--- config.mk ---
export PLATFORM = ihp-sg13g2
export DESIGN_NAME = ahb_lite_master
export DESIGN_NICKNAME = d
export VERILOG_FILES = /design/src/rtl/ahb_lite_pkg.sv /design/src/rtl/ahb_lite_lane_rep.sv /design/src/rtl/ahb_lite_master.sv
export SDC_FILE = /design/constraint.sdc
export NUM_CORES = 1
export LEC_CHECK = 0
export BUFFER_PORTS_ARGS = -buffer_cell sg13g2_buf_1
export CAP_MARGIN = 15
export CELL_PAD_IN_SITES_DETAIL_PLACEMENT = 1
export CELL_PAD_IN_SITES_GLOBAL_PLACEMENT = 1
export CORE_ASPECT_RATIO = 0.6
export CORE_MARGIN = 25
export CORE_UTILIZATION = 40
export DETAILED_ROUTE_END_ITERATION = 10
export GPL_TIMING_DRIVEN = 0
export PLACE_DENSITY = 0.87
export SLEW_MARGIN = 5
export SYNTH_ARGS = -nofsm -noshare
export SYNTH_HDL_FRONTEND = slang
export SYNTH_SLANG_ARGS = --single-unit
export TNS_END_PERCENT = 50
--- constraint.sdc ---
create_clock -name HCLK -period 1.1 [get_ports HCLK]
set_input_delay 0.22 -clock HCLK [delete_from_list [all_inputs] [get_ports HCLK]]
set_output_delay 0.22 -clock HCLK [all_outputs]
set_load 0.005 [all_outputs]
--- src/rtl/ahb_lite_pkg.sv ---
// Shared AHB-Lite encodings (HTRANS/HSIZE/HBURST) and the master's address-phase state type.
package ahb_lite_pkg;

    typedef enum logic [1:0] {
        HTRANS_IDLE   = 2'b00,
        HTRANS_BUSY   = 2'b01,
        HTRANS_NONSEQ = 2'b10,
        HTRANS_SEQ    = 2'b11
    } htrans_e;

    typedef enum logic [2:0] {
        HSIZE_BYTE   = 3'b000,
        HSIZE_HALF   = 3'b001,
        HSIZE_WORD   = 3'b010,
        HSIZE_DWORD  = 3'b011,
        HSIZE_4WORD  = 3'b100,
        HSIZE_8WORD  = 3'b101,
        HSIZE_16WORD = 3'b110,
        HSIZE_32WORD = 3'b111
    } hsize_e;

    typedef enum logic [2:0] {
        HBURST_SINGLE = 3'b000,
        HBURST_INCR   = 3'b001,
        HBURST_WRAP4  = 3'b010,
        HBURST_INCR4  = 3'b011,
        HBURST_WRAP8  = 3'b100,
        HBURST_INCR8  = 3'b101,
        HBURST_WRAP16 = 3'b110,
        HBURST_INCR16 = 3'b111
    } hburst_e;

    // ADDR_HOLD parks a command behind a two-cycle ERROR before it is re-issued.
    typedef enum logic [1:0] {
        ADDR_EMPTY  = 2'b00,
        ADDR_ACTIVE = 2'b01,
        ADDR_HOLD   = 2'b10
    } addrState_e;

endpackage

--- src/rtl/ahb_lite_lane_rep.sv ---
// Byte-lane helper: replicates narrow write data across all lanes and extracts
// the addressed lane of narrow read data, zero-extended to bit 0.
module ahb_lite_lane_rep
    import ahb_lite_pkg::*;
#(
    parameter int HDATA_WIDTH = 32
) (
    input  logic [HDATA_WIDTH-1:0]             wdata_i,
    input  logic [2:0]                         wsize_i,
    input  logic [HDATA_WIDTH-1:0]             rdata_i,
    input  logic [$clog2(HDATA_WIDTH/8)-1:0]   rlane_i,
    input  logic [2:0]                         rsize_i,
    output logic [HDATA_WIDTH-1:0]             wdata_o,
    output logic [HDATA_WIDTH-1:0]             rdata_o
);

    localparam int NB = HDATA_WIDTH / 8;

    logic [HDATA_WIDTH-1:0] shifted;
    logic [HDATA_WIDTH-1:0] mask;

    always_comb begin
        case (wsize_i)
            HSIZE_BYTE: wdata_o = {NB{wdata_i[7:0]}};
            HSIZE_HALF: wdata_o = {(NB / 2){wdata_i[15:0]}};
            HSIZE_WORD: wdata_o = {(NB / 4){wdata_i[31:0]}};
            default:    wdata_o = wdata_i;
        endcase
    end

    always_comb begin
        shifted = rdata_i >> {rlane_i, 3'b000};
        mask    = '0;
        case (rsize_i)
            HSIZE_BYTE: mask[7:0]  = '1;
            HSIZE_HALF: mask[15:0] = '1;
            HSIZE_WORD: mask[31:0] = '1;
            default:    mask       = '1;
        endcase
        rdata_o = shifted & mask;
    end

endmodule

--- src/rtl/ahb_lite_master.sv ---
// Single-transfer pipelined AHB-Lite master with two-cycle ERROR re-issue.
// Define AHB_LITE_MASTER_LANE_REP_EN to enable narrow-transfer lane replicate/extract.
module ahb_lite_master
    import ahb_lite_pkg::*;
#(
    parameter int HADDR_WIDTH = 32,
    parameter int HDATA_WIDTH = 32
) (
    input  logic                   HCLK,
    input  logic                   HRESET,
    input  logic                   cmd_valid,
    output logic                   cmd_ready,
    input  logic [HADDR_WIDTH-1:0] cmd_addr,
    input  logic                   cmd_write,
    input  logic [2:0]             cmd_size,
    input  logic [HDATA_WIDTH-1:0] cmd_wdata,
    output logic                   rsp_valid,
    output logic [HDATA_WIDTH-1:0] rsp_rdata,
    output logic                   rsp_err,
    output logic [HADDR_WIDTH-1:0] HADDR,
    output logic [1:0]             HTRANS,
    output logic [2:0]             HSIZE,
    output logic [2:0]             HBURST,
    output logic                   HWRITE,
    output logic [HDATA_WIDTH-1:0] HWDATA,
    input  logic [HDATA_WIDTH-1:0] HRDATA,
    input  logic                   HREADY,
    input  logic                   HRESP
);

    localparam int LANE_W = $clog2(HDATA_WIDTH / 8);

    addrState_e             aState_q, aState_d;
    htrans_e                htrans_q;
    logic [HADDR_WIDTH-1:0] haddr_q, haddr_d;
    logic [2:0]             hsize_q, hsize_d;
    logic                   hwrite_q, hwrite_d;
    logic [HDATA_WIDTH-1:0] aWdata_q, aWdata_d;
    logic                   dValid_q, dValid_d;
    logic                   dWrite_q, dWrite_d;
    logic [HDATA_WIDTH-1:0] hwdata_q, hwdata_d;

    logic                   cmdReady;
    logic                   accept;
    logic                   addrMove;
    logic                   errFirst;
    logic [HDATA_WIDTH-1:0] wdataLane;
    logic [HDATA_WIDTH-1:0] rdataLane;

    always_ff @(posedge HCLK) begin
        if (HRESET) begin
            aState_q <= ADDR_EMPTY;
            htrans_q <= HTRANS_IDLE;
        end else begin
            aState_q <= aState_d;
            htrans_q <= (aState_d == ADDR_ACTIVE) ? HTRANS_NONSEQ : HTRANS_IDLE;
        end
    end

    always_comb begin
        aState_d = aState_q;
        case (aState_q)
            ADDR_EMPTY:  if (accept) aState_d = ADDR_ACTIVE;
            ADDR_ACTIVE: begin
                if (errFirst)
                    aState_d = ADDR_HOLD;
                else if (addrMove && !accept)
                    aState_d = ADDR_EMPTY;
            end
            ADDR_HOLD:   if (HREADY) aState_d = ADDR_ACTIVE;
            default:     aState_d = ADDR_EMPTY;
        endcase
    end

    always_comb begin
        cmdReady = !HRESET && (aState_q != ADDR_HOLD) && ((aState_q == ADDR_EMPTY) || HREADY);
        accept   = cmd_valid && cmdReady;
        addrMove = (aState_q == ADDR_ACTIVE) && HREADY;
        errFirst = dValid_q && HRESP && !HREADY && (aState_q == ADDR_ACTIVE);
    end

    // Address-phase command is reloaded only on accept; data phase advances only on HREADY.
    always_comb begin
        haddr_d  = haddr_q;
        hsize_d  = hsize_q;
        hwrite_d = hwrite_q;
        aWdata_d = aWdata_q;
        dValid_d = dValid_q;
        dWrite_d = dWrite_q;
        hwdata_d = hwdata_q;
        if (accept) begin
            haddr_d  = cmd_addr;
            hsize_d  = cmd_size;
            hwrite_d = cmd_write;
            aWdata_d = cmd_write ? wdataLane : '0;
        end
        if (HREADY) begin
            dValid_d = addrMove;
            if (addrMove) begin
                dWrite_d = hwrite_q;
                hwdata_d = aWdata_q;
            end
        end
    end

    always_ff @(posedge HCLK) begin
        if (HRESET) begin
            haddr_q  <= '0;
            hsize_q  <= HSIZE_BYTE;
            hwrite_q <= 1'b0;
            aWdata_q <= '0;
            dValid_q <= 1'b0;
            dWrite_q <= 1'b0;
            hwdata_q <= '0;
        end else begin
            haddr_q  <= haddr_d;
            hsize_q  <= hsize_d;
            hwrite_q <= hwrite_d;
            aWdata_q <= aWdata_d;
            dValid_q <= dValid_d;
            dWrite_q <= dWrite_d;
            hwdata_q <= hwdata_d;
        end
    end

`ifdef AHB_LITE_MASTER_LANE_REP_EN
    logic [LANE_W-1:0] dLane_q, dLane_d;
    logic [2:0]        dSize_q, dSize_d;

    always_comb begin
        dLane_d = dLane_q;
        dSize_d = dSize_q;
        if (addrMove) begin
            dLane_d = haddr_q[LANE_W-1:0];
            dSize_d = hsize_q;
        end
    end

    always_ff @(posedge HCLK) begin
        if (HRESET) begin
            dLane_q <= '0;
            dSize_q <= HSIZE_BYTE;
        end else begin
            dLane_q <= dLane_d;
            dSize_q <= dSize_d;
        end
    end

    ahb_lite_lane_rep #(
        .HDATA_WIDTH (HDATA_WIDTH)
    ) u_laneRep (
        .wdata_i (cmd_wdata),
        .wsize_i (cmd_size),
        .rdata_i (HRDATA),
        .rlane_i (dLane_q),
        .rsize_i (dSize_q),
        .wdata_o (wdataLane),
        .rdata_o (rdataLane)
    );
`else
    assign wdataLane = cmd_wdata;
    assign rdataLane = HRDATA;
`endif

    always_comb begin
        rsp_valid = !HRESET && dValid_q && HREADY;
        rsp_err   = rsp_valid && HRESP;
        rsp_rdata = (rsp_valid && !dWrite_q) ? rdataLane : '0;
    end

    assign cmd_ready = cmdReady;
    assign HADDR     = haddr_q;
    assign HTRANS    = htrans_q;
    assign HSIZE     = hsize_q;
    assign HBURST    = HBURST_SINGLE;
    assign HWRITE    = hwrite_q;
    assign HWDATA    = hwdata_q;

`ifndef SYNTHESIS
    logic cmdLegal;
    always_comb begin
        cmdLegal = ((32'd8 << cmd_size) <= 32'(HDATA_WIDTH)) &&
                   ((cmd_addr & HADDR_WIDTH'((32'd1 << cmd_size) - 32'd1)) == '0);
    end

    aCmdLegal: assert property (@(posedge HCLK) disable iff (HRESET) cmd_valid |-> cmdLegal);
`endif

endmodule
==> results of run 1 <==
sequential cells by signal (all words and copies together) (netlist names):
register,flops
HADDR,32
HSIZE,3
HTRANS,1
HWDATA,32
HWRITE,1
aState_q,1
aWdata_q,32
dValid_q,1
dWrite_q,1
per-stage QoR:
step | hold slack [ns] | std cells | worst slack [ns] | power, µW
after floorplan | 0.284 | 535 | 0.0929 | 5820
final | 0.0652 | 814 | -0.223 | 9510
after CTS | 0.0561 | 803 | -0.165 | 9520
after global routing | 0.0606 | 814 | -0.275 | 9800
after global placement | 0.297 | 740 | -0.0469 | 6040
after detailed placement | 0.323 | 765 | -0.759 | 6100
synth_stat cells:
cell type and number:
a21oi_1 2, nor3_1 2, nand2_1 3, nor2b_2 2, nor3_2 1, buf_16 2
a221oi_1 1, nand2b_1 1, mux2_1 101, or4_1 1, inv_1 1, buf_8 4
buf_4 7, and2_1 66, buf_1 17, tielo 1, dfrbpq_1 104, nor2b_1 102
nand3b_1 1, buf_2 7, a22oi_1 1, nor2_1 1, tiehi 1
metal layers:
metal,share of wire,vias to the layer above,wire length [µm]
Metal4,0.020,0,522
Metal3,0.39,56,10200
Metal1,-,2136,-
Metal2,0.59,1881,15500
Metal5,0,-,0
kinds of logic (layout without fill, tap and decap cells):
family / after synthesis / in the layout
mux: 101 / 101
flops: 104 / 104
other cells: 2 / 108
buf+inv: 38 / 317
compound gates: 4 / 4
simple gates: 180 / 180
how the worst max path moves through the flow:
stage / end / cells past startpoint
after global routing: rsp_rdata[24] / 7
after floorplan: HTRANS[1] / 7
after global placement: rsp_rdata[30] / 6
after CTS: rsp_rdata[8] / 6
final: rsp_rdata[15] / 7
after detailed placement: HADDR[1] / 9
final cells by class:
| cell class | instances | area share |
|---|---|---|
| inverter | 1 | 0.000406 |
| multi-input combinational | 285 | 0.267 |
| timing repair buffer | 254 | 0.187 |
| tie | 108 | 0.0585 |
| sequential | 104 | 0.381 |
| clock buffer | 17 | 0.0559 |
| clock inverter | 8 | 0.00325 |
| buffer | 37 | 0.0469 |
worst register-to-register path: cells and delay by family, from the launching register on:
family	cells	stage delay, ns
buffers and inverters	5	0.44
DFF	1	0.20
muxes	1	0.13
and+or+nand+nor	2	0.22
repair_timing:
item / in CTS / in global routing
setup buffers: 13 / 10
pin swaps: 7 / 14
gates resized for setup: 87 / 55
endpoints found under the setup margin: 119 / 113
report_power, final:
| part | switching (µW) | internal (µW) |
|---|---|---|
| Sequential | 53.9 | 5330 |
| Clock | 1130 | 2200 |
| Combinational | 327 | 479 |
==> metrics, run 1 <==
worst r2r path cells 8; hold crit path type input port to register; FMAX 756 MHz; ANT nets after route 0; row cnt 30; xor and xnor fraction of the mapped netlist area 0; CTS buffer count 17; Buf/Inv on CP 4; largest net degree at the start of global routing 17; syn_area_per_cell 21.2 µm²; Final min period 1.32 ns; worst ir drop on vdd 12.5 mV; DRT iter0 DRCs 132; simple-gate area share of the yosys netlist 0.181; multi-input combinational cell area 3580 µm²; # DRC 0; failing checks max-fanout violations, negative setup slack; Mapped Cells 429; GR peak layer Metal2; via count 4,073; CTS tree done; Synth area leader dfrbpq_1; most frequent cells in the layout buf_1, tiehi, dfrbpq_1, mux2_1, nor2b_1; pins over their fanout limit 1; routability cong. 0.549; setup TNS -6.51 ns; FF+latch area 5100 µm²; first drt pass iteration count 4; gr usage total 0.0816; Post-Route Utilization 0.608; min-delay src HREADY; Worst-path clk slew 0.03 ns; Net count, final 913; Die X 245 µm; Metal2 usage 0.215; final count of hold timing violations 0; wire length per cell 32.2 µm; reg-to-reg startpoint HTRANS[1]; drt total wl 26.2 mm; CP Launch Point dValid_q; Static Leak 0.566 µW; Vias per Instance 5.00; compound-gate portion of the synthesized area 0.00477; synth top area cells dfrbpq_1, mux2_1, nor2b_1; WS Path Type register to output pin; Worst path most repeated cell buf_8; final setup margin -0.223 ns; CP startpoint kind register; Hold Path Depth 2; status finished, violations left; mux cell area share after synthesis 0.201; final slew viol count 0; Slew @ Worst Pin 0.278 ns; synthesis-to-layout area growth 47.0%; largest family of logic cells by synthesized area multiplexers; fill cell count 1,392; Die Y 167 µm; Yosys Warn Count 1; Critical Path Max Stage Delay 0.19 ns; Synth top area share 0.559; relative slew slack 0.889; gr ovfl total 0; share of cells above drive strength 1 0.143; CP delay by family, top buffers and inverters; RSZ-0062 raised after global routing yes; initial antenna violation count 0; Distinct cells, synth 23; Cell Chain, Critical Path nand2_2 -> nor3_2 -> buf_8 -> buf_8 -> buf_16 -> and2_1 -> buf_2; clk sinks 104; I/O pins 213; Critical Path Fanout Max 8; Metal4 global-route usage 0.00421; GR Metal3 Demand/Resource 0.118; Req. time, crit path 0.88 ns; CTS root buf buf_8; pwr dens 710 nW/µm²; CORE AREA 22,000 µm²; CP max stage cell dfrbpq_2; DP HPWL 20.7 mm; final instance area 13,400 µm²; worst skew pair latency 0.30 ns; well tap count 0; H-tree depth 4; number of synthesized register bits 104; skew final 0.00799 ns; Initial Util 0.413; Critical R2R Capture HWDATA[25]; max-cap viol count 0; sequential element share of the synthesized area 0.559; worst path arrival time 1.10 ns; hold buffers post-CTS 0; Cell Area, Synth 9110 µm²; number of global-route vias before repair 4,490; r2r setup slk -0.02 ns; fin crit share 1.20; first-pass GRT wire length 37.3 mm; final setup violating endpoints 56; diode count 0; dpl cell area 11,600 µm²; most common cell after layout, fill and taps aside buf_1; critical path endpoint category output pin; number of port buffers 205; Max Buffers Root-to-Sink 2; worst hold path endpoint aState_q[1]; DIE AREA 40,900 µm²
Power figures use the tool's default switching activity.
==> inputs of run 2 (changes only) <==
--- a/config.mk
+++ b/config.mk
@@ -12,8 +12,10 @@
 export CORE_ASPECT_RATIO = 0.6
 export CORE_MARGIN = 25
 export CORE_UTILIZATION = 40
+export CTS_CLUSTER_DIAMETER = 120
 export DETAILED_ROUTE_END_ITERATION = 10
 export GPL_TIMING_DRIVEN = 0
+export MAX_ROUTING_LAYER = Metal4
 export PLACE_DENSITY = 0.87
 export SLEW_MARGIN = 5
 export SYNTH_ARGS = -nofsm -noshare
==> constraint.sdc (replaced) <==
create_clock -name HCLK -period 1.1 [get_ports HCLK]
set_input_delay 0.11 -clock HCLK [delete_from_list [all_inputs] [get_ports HCLK]]
set_output_delay 0.11 -clock HCLK [all_outputs]
set_load 0.005 [all_outputs]
==> run 2 against run 1 <==
  * The run still ends with max-fanout violations, negative setup slack unresolved
  * Register-to-register slack better by 0.03 ns
  * Wire length is 3.5% higher
  * Combinational power up 4.6%
  * Worst setup slack better by 0.12 ns
  * Hold slack worse by 0.051 ns
  * Non-clock buffer count grew 27
  * Core utilization grew 1.3 points
  * Via count rose by 2.5%
  * Cell count rose by 3.3%
  * Design area grew 2.1%
  * Critical path depth is the same
  * Highest routed layer unchanged
==> metrics, run 2 (synthesized netlist as in run 1, its figures left out) <==
synthesis-to-layout area growth 50.1%; status finished, violations left; CTS root buf buf_8; largest net degree at the start of global routing 17 (unchanged); final count of hold timing violations 0 (unchanged); skew final 0.0102 ns (+0.00219 ns); final setup violating endpoints 30 (-46%); Max Buffers Root-to-Sink 2 (unchanged); Cell Chain, Critical Path nand2_2 -> nor3_2 -> buf_8 -> buf_8 -> buf_2 -> and2_1 -> buf_2; clk sinks 104 (unchanged); most common cell after layout, fill and taps aside buf_1; Metal2 usage 0.218 (+0.00316); H-tree depth 4 (unchanged); most frequent cells in the layout buf_1, tiehi, dfrbpq_1; gr usage total 0.114 (+0.0321); WS Path Type register to output pin; DP HPWL 20.7 mm (unchanged); I/O pins 213 (unchanged); critical path endpoint category output pin; initial antenna violation count 0 (unchanged); CTS buffer count 17 (unchanged); Final min period 1.20 ns (-0.125 ns); CP startpoint kind register; Metal4 global-route usage 0.00421 (unchanged); Critical Path Max Stage Delay 0.19 ns (about the same); Die Y 167 µm (unchanged); wire length per cell 32.2 µm (+0.16%); setup TNS -1.59 ns (+4.93 ns); via count 4,176 (+2.5%); routability cong. 0.684 (+25%); Vias per Instance 4.97 (-0.76%); Critical Path Fanout Max 4 (-4); number of global-route vias before repair 4,561 (+1.6%); CP max stage cell dfrbpq_2; pwr dens 698 nW/µm² (-1.6%); first drt pass iteration count 4 (unchanged); GR Metal3 Demand/Resource 0.117 (-0.000901); fin crit share 1.09 (-0.114); FMAX 835 MHz (+10%); Net count, final 940 (+3.0%); worst skew pair latency 0.30 ns (about the same); GR peak layer Metal2; max-cap viol count 0 (unchanged); relative slew slack 0.919 (+0.0293); drt total wl 27.1 mm (+3.5%); worst path arrival time 1.09 ns (about the same); final slew viol count 0 (unchanged); worst ir drop on vdd 42.7 mV (+240%); ANT nets after route 0 (unchanged); number of port buffers 205 (unchanged); CTS tree done; CORE AREA 22,000 µm² (unchanged); Static Leak 0.548 µW (-3.2%); Initial Util 0.413 (unchanged); failing checks max-fanout violations, negative setup slack; Die X 245 µm (unchanged); final setup margin -0.0978 ns (+0.125 ns); row cnt 30 (unchanged); diode count 0 (unchanged); hold crit path type input port to register; Post-Route Utilization 0.620 (+0.0126); Worst-path clk slew 0.03 ns (about the same); Req. time, crit path 0.99 ns (+0.11 ns); Place WS -0.649 ns (+0.110 ns); Slew @ Worst Pin 0.204 ns (-0.0734 ns); total power 9550 µW (+0.41%); share of cells above drive strength 1 0.125 (-0.0177); DIE AREA 40,900 µm² (unchanged); well tap count 0 (unchanged); # DRC 0 (unchanged); RSZ-0062 raised after global routing yes; first-pass GRT wire length 37.6 mm (+0.77%); pins over their fanout limit 1 (unchanged); DRT iter0 DRCs 142 (+7.6%); gr ovfl total 0 (unchanged)
## run 2: area by class of cell
cell class,count,area [µm²]
clock buffers,17,749
repair buffers,282,2900
fillers,1387,8370
flip-flops and latches,104,5100
clock inverters,8,43.5
multi-input cells,285,3550
plain buffers,36,544
tie cells,108,784
inverters,1,5.44
## run 2: routing by layer
metal   vias up  wire length, µm  part of all wire
Metal3       50            10100              0.37
Metal5        -                0                 0
Metal1     2192                -                 -
Metal2     1934            16500              0.61
Metal4        0              466             0.017
## run 2: per-stage QoR
stage / hold slack [ns] / cell area [µm²] / instances
2_1_floorplan: 0.235 / 9880 / 535
3_3_place_gp: 0.245 / 11400 / 740
3_5_place_dp: 0.253 / 11600 / 765
4_1_cts: 0.00119 / 13000 / 816
5_1_grt: 0.00355 / 13700 / 841
6_report: 0.0145 / 13700 / 841
## run 2: timing repair
item | CTS | global route
gates cloned | 0 | 0
endpoints found under the setup margin | 115 | 113
setup buffers | 12 | 7
endpoints found under the hold margin | 14 | 17
hold buffers | 14 | 17
gates resized for setup | 69 | 51
pin swaps | 7 | 14
## run 2: final timing paths
| path | from | to | slack, ns | cells past startpoint |
|---|---|---|---|---|
| setup / recovery | dValid_q | rsp_rdata[20] | -0.1 | 7 |
| hold / removal | cmd_addr[22] | HADDR[22] | 0.01 | 2 |
| setup reg to reg | HTRANS[1] | HADDR[7] | 0.01 | 7 |
| hold reg to reg | aState_q[1] | HTRANS[1] | 0.33 | 1 |
## run 2: report_power, final
part	switching, µW	internal [µW]
Combinational	335	509
Clock	1130	2200
Sequential	54.7	5330
## run 2: worst max-delay path, delay by kind of cell, from the launching register on
family	cells	cell delay (ns)
buffers and inverters	4	0.36
flip-flops	1	0.19
AND/OR/NAND/NOR	3	0.24
==> inputs of run 3 (changes only) <==
--- a/config.mk
+++ b/config.mk
@@ -9,7 +9,6 @@
 export CAP_MARGIN = 15
 export CELL_PAD_IN_SITES_DETAIL_PLACEMENT = 1
 export CELL_PAD_IN_SITES_GLOBAL_PLACEMENT = 1
-export CORE_ASPECT_RATIO = 0.6
 export CORE_MARGIN = 25
 export CORE_UTILIZATION = 40
 export CTS_CLUSTER_DIAMETER = 120
==> run 3 against run 2 <==
  * The run still ends with max-fanout violations, negative setup slack unresolved
  * Power is 0.55% lower
  * Die area decreased by 1.2%
  * Cell count fell by 0.12%
  * Global-route usage shrank 0.075 points
  * Via count shrank 3.7%
  * Hold slack gained 0.0039 ns
  * Maximum frequency up 1.7%
  * Flip-flop and latch count is the same
  * Highest routed layer unchanged
==> metrics, run 3 (synthesized netlist as in run 1, its figures left out) <==
first drt pass iteration count 4 (unchanged); wire length per cell 30.0 µm (-6.7%); I/O pins 213 (unchanged); Int Power 8000 µW (-0.36%); initial antenna violation count 0 (unchanged); multi-input combinational cell area 3540 µm² (-0.31%); FF+latch area 5100 µm² (unchanged); Final min period 1.18 ns (-0.0201 ns); routability cong. 0.761 (+11%); gr usage total 0.113 (-0.000745); total power 9500 µW (-0.55%); worst path arrival time 1.07 ns (-0.02 ns); row cnt 39 (+30%); critical path endpoint category output pin; via count 4,022 (-3.7%); ANT nets after route 0 (unchanged); Die X 201 µm (-18%); pins over their fanout limit 1 (unchanged); worst skew pair latency 0.30 ns (about the same); CP startpoint kind register; largest net degree at the start of global routing 17 (unchanged); well tap count 0 (unchanged); Net count, final 939 (-0.11%); drt total wl 25.2 mm (-6.9%); DP HPWL 19.4 mm (-6.1%); CTS root buf buf_8; CP max stage cell dfrbpq_2; Switching Share 0.157 (-0.00157); failing checks max-fanout violations, negative setup slack; synthesis-to-layout area growth 47.5%; DRT iter0 DRCs 128 (-9.9%); relative slew slack 0.913 (-0.00593); Static Leak 0.562 µW (+2.6%); Worst-path clk slew 0.03 ns (about the same); diode count 0 (unchanged); Slew @ Worst Pin 0.219 ns (+0.0149 ns); setup TNS -1.56 ns (+0.0302 ns); Critical Path Max Stage Delay 0.19 ns (about the same); CTS buffer count 17 (unchanged); Worst Setup EP rsp_rdata[30]; final slew viol count 0 (unchanged); worst r2r path cells 7 (unchanged); Critical R2R Capture HWDATA[25]; Vias per Instance 4.79 (-3.6%); fill cell count 1,415 (+2.0%); number of global-route vias before repair 4,467 (-2.1%); Clk pwr share 0.350 (+0.002); r2r setup slk 0 ns (about the same); Cell Chain, Critical Path nand2_2 -> nor3_2 -> buf_8 -> buf_8 -> buf_16 -> and2_1 -> buf_2; number of port buffers 205 (unchanged); Place WS -0.605 ns (+0.0439 ns); # DRC 0 (unchanged); final setup violating endpoints 27 (-10%); Max Buffers Root-to-Sink 2 (unchanged); FMAX 849 MHz (+1.7%); clk sinks 104 (unchanged); gr ovfl total 0 (unchanged); NetSw 1490 µW (-1.5%); WS Path Type register to output pin; share of cells above drive strength 1 0.117 (-0.00818); Req. time, crit path 0.99 ns (about the same); most common cell after layout, fill and taps aside buf_1; Layout Cells excl Fill 840 (-0.12%); max-cap viol count 0 (unchanged); placed cells 765 (unchanged); Die Y 201 µm (+20%); final setup margin -0.0777 ns (+0.0201 ns); CTS tree done; sequential group share of total power 0.566 (+0.003); pwr dens 706 nW/µm² (+1.2%); RSZ-0062 raised after global routing yes; reg-to-reg startpoint HTRANS[1]; most frequent cells in the layout buf_1, tiehi, dfrbpq_1; Logic pwr share 0.084 (-0.004); final count of hold timing violations 0 (unchanged); Initial Util 0.411 (-0.00193); CORE AREA 22,100 µm² (+0.47%); Worst path most repeated cell buf_8; H-tree depth 4 (unchanged); skew final 0.00505 ns (-0.00513 ns); hold crit path type input port to register; first-pass GRT wire length 35.8 mm (-4.6%); fin crit share 1.07 (-0.0182); CP Launch Point dValid_q; worst ir drop on vdd 20.3 mV (-52%); status finished, violations left; Critical Path Fanout Max 8 (+4); DIE AREA 40,400 µm² (-1.2%)
-- run 3: cell count changes in the layout (fill, tap and decap cells not counted), sizes merged --
cell	before	now
buf	304	303
-- run 3: worst min-delay path by stage --
stage,start,endpoint,slack [ns],cells after the start
final,cmd_addr[11],HADDR[11],0.02,2
after global routing,cmd_addr[11],HADDR[11],0.01,2
after CTS,cmd_addr[27],HADDR[27],0.002,2
after detailed placement,HREADY,aState_q[1],0.25,2
after global placement,HREADY,aState_q[1],0.24,2
after floorplan,HREADY,aState_q[1],0.23,2
-- run 3: power groups by stage --
stage,clock (µW),combinational (µW),sequential (µW)
finish,3320,796,5380
global route,3540,870,5390
CTS,3390,775,5380
detailed placement,0,663,5420
global placement,0,625,5420
floorplan,0,413,5410
-- run 3: repair_timing --
action / in CTS / in global routing
hold buffers: 30 / 1
setup buffers: 10 / 9
gates resized for setup: 71 / 30
hold endpoints to repair: 30 / 1
endpoints found under the setup margin: 115 / 99
pin swaps: 3 / 10
-- run 3: metal layers --
metal,track usage,part of all wire,up-vias,routed length (µm)
Metal1,-,-,2189,-
Metal2,0.213,0.56,1804,14200
Metal3,0.123,0.43,29,10900
Metal4,0,0.0049,0,124
Metal5,-,0,-,0
-- run 3: layout make-up --
class | instances | share of cell area
buffer | 36 | 0.0382
clock buffer | 17 | 0.0557
clock inverter | 8 | 0.00324
inverter | 1 | 0.000405
multi-input combinational | 285 | 0.264
sequential | 104 | 0.379
tie | 108 | 0.0583
timing repair buffer | 281 | 0.201
-- run 3: critical path: cells and delay by family (launching register included) --
| kind | cells | cell delay, ns |
|---|---|---|
| AND/OR/NAND/NOR | 3 | 0.24 |
| flip-flops | 1 | 0.19 |
| buffers and inverters | 4 | 0.35 |
-- run 3: stage by stage --
stage          hold WS [ns]  cell area (µm²)   util
6_report             0.0184            13400  0.607
4_1_cts             0.00242            13200  0.596
2_1_floorplan         0.235             9880      -
3_5_place_dp          0.252            11600  0.522
3_3_place_gp          0.245            11400  0.513
5_1_grt              0.0107            13400  0.607
